<file path="config.mk">
export PLATFORM = ihp-sg13g2
export DESIGN_NAME = cmos_pixel_packer
export DESIGN_NICKNAME = d
export VERILOG_FILES = /design/src/rtl/cmos_pixel_packer.sv
export SDC_FILE = /design/constraint.sdc
export NUM_CORES = 1
export LEC_CHECK = 0
export ABC_AREA = 1
export ABC_CLOCK_PERIOD_IN_PS = 810
export BUFFER_PORTS_ARGS = -buffer_cell sg13g2_buf_1
export CAP_MARGIN = 20
export CORE_MARGIN = 30
export CORE_UTILIZATION = 50
export CTS_CLUSTER_DIAMETER = 60
export DETAILED_ROUTE_END_ITERATION = 7
export GPL_TIMING_DRIVEN = 0
export PLACE_DENSITY = 0.77
export SETUP_SLACK_MARGIN = 0.4
export SYNTH_ARGS = -nofsm -noshare
export SYNTH_HDL_FRONTEND = slang
export SYNTH_SLANG_ARGS = --single-unit
</file>
<file path="constraint.sdc">
create_clock -name pclk -period 0.81 [get_ports pclk]
set_input_delay 0.162 -clock pclk [delete_from_list [all_inputs] [get_ports pclk]]
set_output_delay 0.162 -clock pclk [all_outputs]
set_load 0.05 [all_outputs]
</file>
<file path="src/rtl/cmos_pixel_packer.sv">
// Packs RATIO narrow camera beats into one wide pixel, with frame skip and line error flag.
// Optional per-frame line/pixel statistics are built when CMOS_PACK_STATS_EN is defined.
//
// state        | meaning
// WAIT_FRAME   | idle until vsync_i falls, then skip or go active
// SKIP         | discarding a whole frame, leaves on next vsync_i rise
// ACTIVE       | accepting beats and emitting pixels until vsync_i rises
module cmos_pixel_packer #(
  parameter int IN_W        = 8,
  parameter int RATIO       = 2,
  parameter int SKIP_FRAMES = 0
) (
  input  logic                    pclk,
  input  logic                    rst,
  input  logic                    vsync_i,
  input  logic                    de_i,
  input  logic [IN_W-1:0]         pdata_i,
  input  logic                    swap_i,
  output logic [IN_W*RATIO-1:0]   pdata_o,
  output logic                    de_o,
  output logic                    sof_o,
  output logic                    eol_o,
  output logic                    line_act_o,
  output logic                    err_o,
  output logic [11:0]             line_cnt_o,
  output logic [11:0]             pix_cnt_o
);

  localparam int OUT_W = IN_W * RATIO;

  localparam logic [1:0] S_WAIT_FRAME = 2'd0;
  localparam logic [1:0] S_SKIP       = 2'd1;
  localparam logic [1:0] S_ACTIVE     = 2'd2;

  logic [1:0]      r_state;
  logic            r_vsync_d;
  logic            r_de_d;
  logic            r_swap;
  logic            r_first;
  logic [3:0]      r_skip_cnt;
  logic [1:0]      r_beat_cnt;
  logic [IN_W-1:0] r_slot [RATIO];

  logic            w_vs_rise;
  logic            w_vs_fall;
  logic            w_de_acc;
  logic            w_last_beat;
  logic            w_line_end;
  logic            w_enter_active;
  logic [IN_W-1:0] w_beats [RATIO];
  logic [OUT_W-1:0] w_pixel;

  assign w_vs_rise      = vsync_i & ~r_vsync_d;
  assign w_vs_fall      = ~vsync_i & r_vsync_d;
  assign w_de_acc       = de_i & ~vsync_i & (r_state == S_ACTIVE);
  assign w_last_beat    = w_de_acc & (r_beat_cnt == 2'(RATIO - 1));
  assign w_line_end     = r_de_d & ~w_de_acc & (r_state == S_ACTIVE);
  assign w_enter_active = (r_state == S_WAIT_FRAME) & w_vs_fall &
                          (r_skip_cnt == 4'(SKIP_FRAMES));

  // Current beat bypasses its slot so the pixel is ready on the last beat's edge.
  always_comb begin
    w_pixel = '0;
    for (int k = 0; k < RATIO; k++) begin
      w_beats[k] = (2'(k) == r_beat_cnt) ? pdata_i : r_slot[k];
      if (r_swap)
        w_pixel[k*IN_W +: IN_W] = w_beats[k];
      else
        w_pixel[(RATIO-1-k)*IN_W +: IN_W] = w_beats[k];
    end
  end

  always_ff @(posedge pclk) begin
    if (rst) begin
      for (int k = 0; k < RATIO; k++) r_slot[k] <= '0;
    end else begin
      for (int k = 0; k < RATIO; k++)
        if (w_de_acc && (2'(k) == r_beat_cnt)) r_slot[k] <= pdata_i;
    end
  end

  always_ff @(posedge pclk) begin
    if (rst) begin
      r_state    <= S_WAIT_FRAME;
      r_vsync_d  <= 1'b0;
      r_de_d     <= 1'b0;
      r_swap     <= 1'b0;
      r_first    <= 1'b0;
      r_skip_cnt <= 4'd0;
      r_beat_cnt <= 2'd0;
      pdata_o    <= '0;
      de_o       <= 1'b0;
      sof_o      <= 1'b0;
      eol_o      <= 1'b0;
      line_act_o <= 1'b0;
      err_o      <= 1'b0;
    end else begin
      r_vsync_d  <= vsync_i;
      r_de_d     <= w_de_acc;
      line_act_o <= de_i;
      de_o       <= w_last_beat;
      sof_o      <= w_last_beat & r_first;
      eol_o      <= w_line_end;

      if (w_last_beat) begin
        pdata_o <= w_pixel;
        r_first <= 1'b0;
      end

      // A line that ends mid-pixel drops the partial beats and latches the error.
      if (w_line_end && (r_beat_cnt != 2'd0)) err_o <= 1'b1;

      if (w_de_acc)
        r_beat_cnt <= w_last_beat ? 2'd0 : r_beat_cnt + 2'd1;
      else
        r_beat_cnt <= 2'd0;

      case (r_state)
        S_WAIT_FRAME: begin
          if (w_vs_fall) begin
            if (w_enter_active) begin
              r_state <= S_ACTIVE;
              r_swap  <= swap_i;
              r_first <= 1'b1;
            end else begin
              r_state <= S_SKIP;
            end
          end
        end
        S_SKIP: begin
          if (w_vs_rise) begin
            r_state <= S_WAIT_FRAME;
            if (r_skip_cnt != 4'(SKIP_FRAMES)) r_skip_cnt <= r_skip_cnt + 4'd1;
          end
        end
        S_ACTIVE: begin
          if (w_vs_rise) r_state <= S_WAIT_FRAME;
        end
        default: r_state <= S_WAIT_FRAME;
      endcase
    end
  end

`ifdef CMOS_PACK_STATS_EN
  logic [11:0] r_line_cnt;
  logic [11:0] r_pix_line;
  logic [11:0] r_pix_last;

  always_ff @(posedge pclk) begin
    if (rst) begin
      r_line_cnt <= 12'd0;
      r_pix_line <= 12'd0;
      r_pix_last <= 12'd0;
    end else if (w_enter_active) begin
      r_line_cnt <= 12'd0;
      r_pix_line <= 12'd0;
    end else if (w_line_end) begin
      if (r_line_cnt != 12'hFFF) r_line_cnt <= r_line_cnt + 12'd1;
      r_pix_last <= r_pix_line;
      r_pix_line <= 12'd0;
    end else if (w_last_beat && (r_pix_line != 12'hFFF)) begin
      r_pix_line <= r_pix_line + 12'd1;
    end
  end

  assign line_cnt_o = r_line_cnt;
  assign pix_cnt_o  = r_pix_last;
`else
  assign line_cnt_o = 12'd0;
  assign pix_cnt_o  = 12'd0;
`endif

endmodule

</file>
==> results of run 1 <==
[path summary, 6_finish.rpt]
path | endpoint | start | slack (ps) | depth (start not counted)
max | r_slot[0][14] | r_state[0] | -250 | 9
min | line_act_o | de_i | 110 | 2
max reg2reg | r_slot[0][14] | r_state[0] | -250 | 9
min reg2reg | r_slot[0][15] | r_slot[0][15] | 300 | 2
[kinds of logic (layout without fill, tap and decap cells)]
kind of cell | Yosys count | count (layout) | synth area share (%)
flops | 49 | 49 | 51.06
simple gates | 226 | 226 | 38.67
compound gates | 6 | 6 | 1.274
buf+inv | 51 | 159 | 8.684
other cells | 2 | 73 | 0.3088
[routing by layer]
layer | vias up | track usage (%) | wire, um
Metal2 | 1206 | 18.06 | 6487
Metal1 | 1358 | - | -
Metal5 | - | 0 | 81
Metal3 | 158 | 9.655 | 5038
Metal4 | 7 | 0.5033 | 1082
[cell type report]
cell class                 instances  area, um^2
sequential                        49        2444
multi-input combinational        232        2154
fill                             347        1963
timing repair buffer              92        1339
tie                               73       529.8
buffer                            35       395.5
clock buffer                       9       130.6
inverter                          16       123.4
clock inverter                     7       38.10
[registers in the layout, summed over array words and instances, names as in the netlist]
signal,flops
r_slot,16
r_state,2
err_o,1
r_vsync_d,1
pdata_o,16
r_beat_cnt,2
eol_o,1
r_skip_cnt,4
r_de_d,1
r_first,1
sof_o,1
r_swap,1
de_o,1
line_act_o,1
[synthesized netlist by cell type, drive strengths merged]
| master | number |
|---|---|
| buf | 35 |
| and3 | 1 |
| nor3 | 5 |
| nand3 | 59 |
| dfrbpq | 49 |
| inv | 16 |
| tiehi | 1 |
| a21oi | 3 |
| nand2 | 127 |
| nor2 | 19 |
| o21ai | 3 |
| nand2b | 4 |
| nor2b | 11 |
| tielo | 1 |
[worst reg2reg max path, stage by stage (launching register included)]
cell      delay [ps]
dfrbpq_2         210
inv_4             30
nand2_2           70
nor2_2           100
buf_2            100
nand3_1          130
buf_8            130
nor2b_2           70
nand2_1           60
nand2_1           40
[where the power goes]
part | total [mW] | internal (mW) | switching, mW
registers | 3.29 | 3.29 | 0.00645
clock network | 0.991 | 0.436 | 0.555
logic | 0.469 | 0.167 | 0.302
total | 4.75 | 3.89 | 0.863
[timing repair]
item	CTS	global route
setup buffers	35	11
gates resized for setup	154	45
pin swaps	17	28
endpoints found under the setup margin	68	68
[stage by stage]
step	utilization, %	hold WS (ps)	setup slack [ps]	power [mW]
after detailed placement	61.55	283.2	-627.8	3.672
after floorplan	-	250.8	-69.97	3.609
after CTS	75.28	91.14	-175.7	4.714
after global routing	78.47	91.43	-322.7	4.892
final	78.47	114.9	-247.8	4.752
after global placement	60.44	282.2	-282.1	3.658
==> results by group, run 1 <==
Place
  – DP Wirelength: 8276 um
  – GPL Wtd Cong: just over 0.5
  – Post-DP Area: 0.005612 mm^2
  – PortBufs: 32
  – Placed Cells: approximately 450

Layout
  – Finished Layout Cells: roughly 500
  – Layout area overhead: 52.18%
  – Ant. Diodes: 0
  – Share of cells above drive strength 1: approximately a third
  – Nets@finish: approximately 520
  – Commonest non-fill, non-tap cell in the layout: buf_1
  – Final instance area: between 0.007 and 0.008 mm^2
  – Most frequent cells in the layout: buf_1 (73), nand2_1 (70), nand3_1 (59)

Floorplan
  – Die extent in x: 157.0 um
  – IO Count: between 50 and 60
  – Tapcell count: 0
  – Die height: around 160 um
  – Core Footprint: 0.009117 mm^2
  – Row cnt: 25
  – Die area: ~0.025 mm^2
  – Starting Density: just over 50%

Setup path
  – Crit path buf inv count: 3
  – Setup crit start kind: register
  – Crit path cell chain: inv_4, nand2_2, nor2_2, buf_2, nand3_1, buf_8, nor2b_2, nand2_1, nand2_1
  – Max FO, Critical Path: 8
  – Crit-path max cell delay: 210 ps
  – Critical path's slowest cell: dfrbpq_2
  – Critical path class: register to register
  – CP dominant cell by count: nand2_1
  – Cell family with most CP delay: simple AND/OR/NAND/NOR gates
  – Worst path required time: between 900 and 1000 ps
  – Crit path DAT: 1170 ps
  – Crit end category: register

Global routing
  – Initial antenna violation count: 0
  – Total GRT Usage: between 6 and 7%
  – Total grt overflow: 0
  – First-pass GRT wire length: roughly 18000 um
  – Largest net degree at the start of global routing: 9
  – Vias in the first global route: 2696

Power and ir drop
  – Maximum VDD drop: approximately 0.011 V
  – Lkg Pwr: approximately 190 nW
  – PwrDens: ~660 mW/mm^2

STA
  – Final Cycle Share: 130.6%
  – Worst-Margin Slew: between 150 and 200 ps
  – Slew Limit Fails: 0
  – Final hold viol count: 0
  – Endpoints failing setup: 42
  – Skew final: approximately 5.6 ps
  – Fin worst setup slack: -247.8 ps
  – Pins over their fanout limit: 0
  – Max Fclk: 945.4 MHz
  – Worst slew margin: between 90% and 100%
  – RSZ-0062 raised after global routing: true
  – Final min period: between 1000 and 1500 ps
  – Setup TNS: -7828 ps

Detailed routing
  – Via-to-Cell Ratio: around 5.3
  – Initial drt markers: 236
  – Via count: 2729
  – Routed Antenna Nets: 0
  – Final wirelength: between 10000 and 15000 um
  – Initial DRT Pass Iterations: 4
  – DRC: 0
  – Wire per inst: roughly 25 um

Min path
  – Hold crit path type: primary input to register

Clock network
  – H-tree levels: 3
  – CTS buffer count: 9
  – Clk Latency, worst-skew pair: approximately 230 ps
  – CTS tree: done
  – Clock tree root driver cell: buf_4
  – Clk buf depth: 2
  – Post-CTS Hold Buffers: 0
  – CTS Sinks: roughly 50
  – CTS clk-pin slew, worst paths: approximately 50 ps

Logic synthesis
  – Top post-synthesis cells by area: dfrbpq_1 (51%), nand2_1 (19%), nand3_1 (11%)
  – Register area share after synthesis: between 50 and 60%
  – Syn avg cell area: around 14 um^2
  – Seq cells post-synth: just under 50
  – Cell area after synthesis: 0.004701 mm^2
  – Yosys warns: 1
  – Cell taking the most area after synthesis: dfrbpq_1
  – Netlist cell types: 22
  – Post-synth top area share: about half
  – Synth Instances: 334

Flow run
  – Max_cap viols: 0

Run status
  – Failing checks: negative setup slack
  – Status: finished, violations left
Power figures use the tool's default switching activity.
==> run 2, diff against run 1 <==
CORE_ASPECT_RATIO = 1.25   (was not set)
==> run 2 against run 1 <==
  * The run still ends with negative setup slack unresolved
  * Non-clock buffer count down 4
  * Power up 1.0%
  * Clock skew up 6.0 ps
  * Design area about the same
  * Worst hold slack worse by 87 ps
  * Critical endpoint is now r_slot[0][7]
  * Critical path type unchanged
  * Utilization down 0.27 points
  * Combinational power up 2%
  * Critical path depth unchanged
  * Sequential power about the same
==> results by group, run 2 (synthesis results as in run 1) <==
Power and ir drop
  – Lkg Pwr: 192.1 nW (was 190.3 nW)
  – Maximum VDD drop: 0.008456 V (was 0.01125 V)
  – PwrDens: 671.4 mW/mm^2 (was 664.2 mW/mm^2)

Layout
  – Largest registers: pdata_o x16, r_slot x16, r_skip_cnt x4 (unchanged)
  – Final instance area: 0.007151 mm^2 (was 0.007154 mm^2)
  – Commonest non-fill, non-tap cell in the layout: nand2_1 (was buf_1)
  – Fillers: 357 (was 347)
  – Footprint of the multi-input gates: 0.002130 mm^2 (was 0.002154 mm^2)
  – Most frequent cells in the layout: nand2_1 (72), buf_1 (70), nand3_1 (59) (was buf_1 (73), nand2_1 (70), nand3_1 (59))
  – Nets@finish: 517 (was 521)
  – Ant. Diodes: 0 (unchanged)
  – Register area: 0.002446 mm^2 (was 0.002444 mm^2)
  – Layout area overhead: 52.10% (was 52.18%)
  – Share of cells above drive strength 1: 33.40% (was 34.11%)

Detailed routing
  – Metal2 wire length: 6567 um (was 6487 um)
  – DR WL Metal3: 4561 um (was 5038 um)
  – Via-to-Cell Ratio: 5.273 (was 5.320)
  – DRC: 0 (unchanged)
  – Routed Antenna Nets: 0 (unchanged)
  – Initial DRT Pass Iterations: 4 (unchanged)
  – Wire per inst: 23.83 um (was 24.73 um)
  – Via count: 2684 (was 2729)
  – Final wirelength: 12130 um (was 12690 um)
  – Initial drt markers: 214 (was 236)
  – Top routing layer in use: Metal5 (unchanged)
  – Routed wl Metal4: 994 um (was 1082 um)

Setup path
  – Worst r2r src: r_state[0] (unchanged)
  – CP dominant cell by count: nand2_1 (unchanged)
  – Worst path required time: 940 ps (was 920 ps)
  – Critical path class: register to register (unchanged)
  – Max FO, Critical Path: 8 (unchanged)
  – Crit end category: register (unchanged)
  – RR Endpoint: r_slot[0][7] (was r_slot[0][14])
  – Critical Path Start: r_state[0] (unchanged)
  – Crit path DAT: 1160 ps (was 1170 ps)
  – Setup crit end: r_slot[0][7] (was r_slot[0][14])
  – Worst Reg2Reg Path Length in Cells: 9 (unchanged)
  – Crit-path max cell delay: 200 ps (was 210 ps)
  – Critical path's slowest cell: dfrbpq_2 (unchanged)
  – Reg-to-reg setup timing slack: -220 ps (was -250 ps)
  – Crit path cell chain: inv_4, nand2_2, nor2_2, buf_2, nand3_1, buf_8, nor2b_2, nand2_1, nand2_1 (unchanged)
  – Setup crit start kind: register (unchanged)

Min path
  – Hold crit path type: primary input to register (unchanged)
  – Hold Crit Depth: 2 (unchanged)
  – Hold wc startpoint: rst (was de_i)

STA
  – Worst-Margin Slew: 196.5 ps (was 175.3 ps)
  – Final min period: 1032 ps (was 1058 ps)
  – Pins over their fanout limit: 0 (unchanged)
  – Skew final: 11.57 ps (was 5.623 ps)
  – Fin worst setup slack: -221.5 ps (was -247.8 ps)
  – Max Fclk: 969.4 MHz (was 945.4 MHz)
  – RSZ-0062 raised after global routing: true (unchanged)
  – Slew Limit Fails: 0 (unchanged)
  – Endpoints failing setup: 43 (was 42)
  – Final Cycle Share: 127.3% (was 130.6%)
  – Worst slew margin: 92.17% (was 93.01%)
  – Final hold viol count: 0 (unchanged)

Floorplan
  – Core Footprint: 0.009145 mm^2 (was 0.009117 mm^2)
  – Die area: 0.02471 mm^2 (was 0.02464 mm^2)
  – Die height: 168.4 um (was 157.0 um)
  – Die extent in x: 146.7 um (was 157.0 um)
  – Tapcell count: 0 (unchanged)
  – Row cnt: 28 (was 25)
  – Starting Density: 51.41% (was 51.56%)
  – IO Count: 58 (unchanged)

Global routing
  – First-pass GRT wire length: 17400 um (was 18340 um)
  – Largest net degree at the start of global routing: 9 (unchanged)
  – Total GRT Usage: 6.461% (was 6.798%)
  – Total grt overflow: 0 (unchanged)
  – Initial antenna violation count: 0 (unchanged)
  – Vias in the first global route: 2579 (was 2696)

Clock network
  – CTS clk-pin slew, worst paths: 50 ps (about the same)
  – CTS tree: done (unchanged)
  – Clock tree root driver cell: buf_4 (unchanged)
  – Post-CTS Hold Buffers: 0 (unchanged)
  – Clk Latency, worst-skew pair: 250 ps (was 230 ps)
  – CTS buffer count: 9 (unchanged)
  – CTS Sinks: 49 (unchanged)
  – Clk buf depth: 2 (unchanged)
  – H-tree levels: 3 (unchanged)

Flow run
  – Max_cap viols: 0 (unchanged)

Run status
  – Status: finished, violations left (unchanged)
  – Failing checks: negative setup slack (unchanged)

Place
  – GPL Wtd Cong: 0.5156 (was 0.5055)
  – DP Wirelength: 8182 um (was 8276 um)
  – Post-DP Area: 0.005612 mm^2 (unchanged)
  – Pre-CTS WS: -655.4 ps (was -627.8 ps)
  – PortBufs: 32 (unchanged)
## run 2: changes by cell type in the layout (fill, tap and decap cells not counted), sizes merged
cell / before / now
buf: 136 / 132
## run 2: cell type report
class                      count  area share (%)
buffer                        35           5.735
clock buffer                   9           1.827
clock inverter                 7          0.5329
inverter                      16           1.725
multi-input combinational    232           29.79
sequential                    49           34.20
tie                           73           7.409
timing repair buffer          88           18.78
## run 2: repair_timing
action,4_1_cts,5_1_grt
pin swaps,18,15
gates cloned,0,0
endpoints found under the hold margin,0,0
setup buffers,31,11
resized for setup,146,53
setup endpoints to repair,68,68
## run 2: report_power, final
group	internal [mW]	total [mW]	switching, mW
combinational	0.178	0.480	0.302
sequential	3.28	3.29	0.00593
clock	0.436	1.03	0.595
total	3.90	4.80	0.903
## run 2: metal layers
metal	global-route usage, %	up-vias
Metal4	0.6206	4
Metal2	17.45	1199
Metal3	8.842	128
Metal1	-	1353
Metal5	0	-
## run 2: stage by stage
stage | std cells | TNS [ps] | utilization, % | hold slack (ps) | power, mW
3_3_place_gp | 437 | -7228 | 60.26 | 275.1 | 3.655
6_report | 509 | -6726 | 78.19 | 28.33 | 4.801
5_1_grt | 509 | -8814 | 78.19 | 7.005 | 4.924
4_1_cts | 498 | -5167 | 74.31 | 32.27 | 4.718
2_1_floorplan | 405 | -1114 | - | 250.8 | 3.609
3_5_place_dp | 451 | -16960 | 61.37 | 280.2 | 3.672
## run 2: how the worst min path moves through the flow
stage | to | slack [ps]
final | r_swap | 30
after global routing | r_swap | 7
after CTS | r_swap | 30
after detailed placement | sof_o | 280
after global placement | eol_o | 280
after floorplan | line_act_o | 250
## run 2: critical path: cells and delay by family, from the launching register on
| kind | cells | cell delay [ps] |
|---|---|---|
| AND/OR/NAND/NOR | 6 | 440 |
| flip-flops | 1 | 200 |
| buffers and inverters | 3 | 260 |
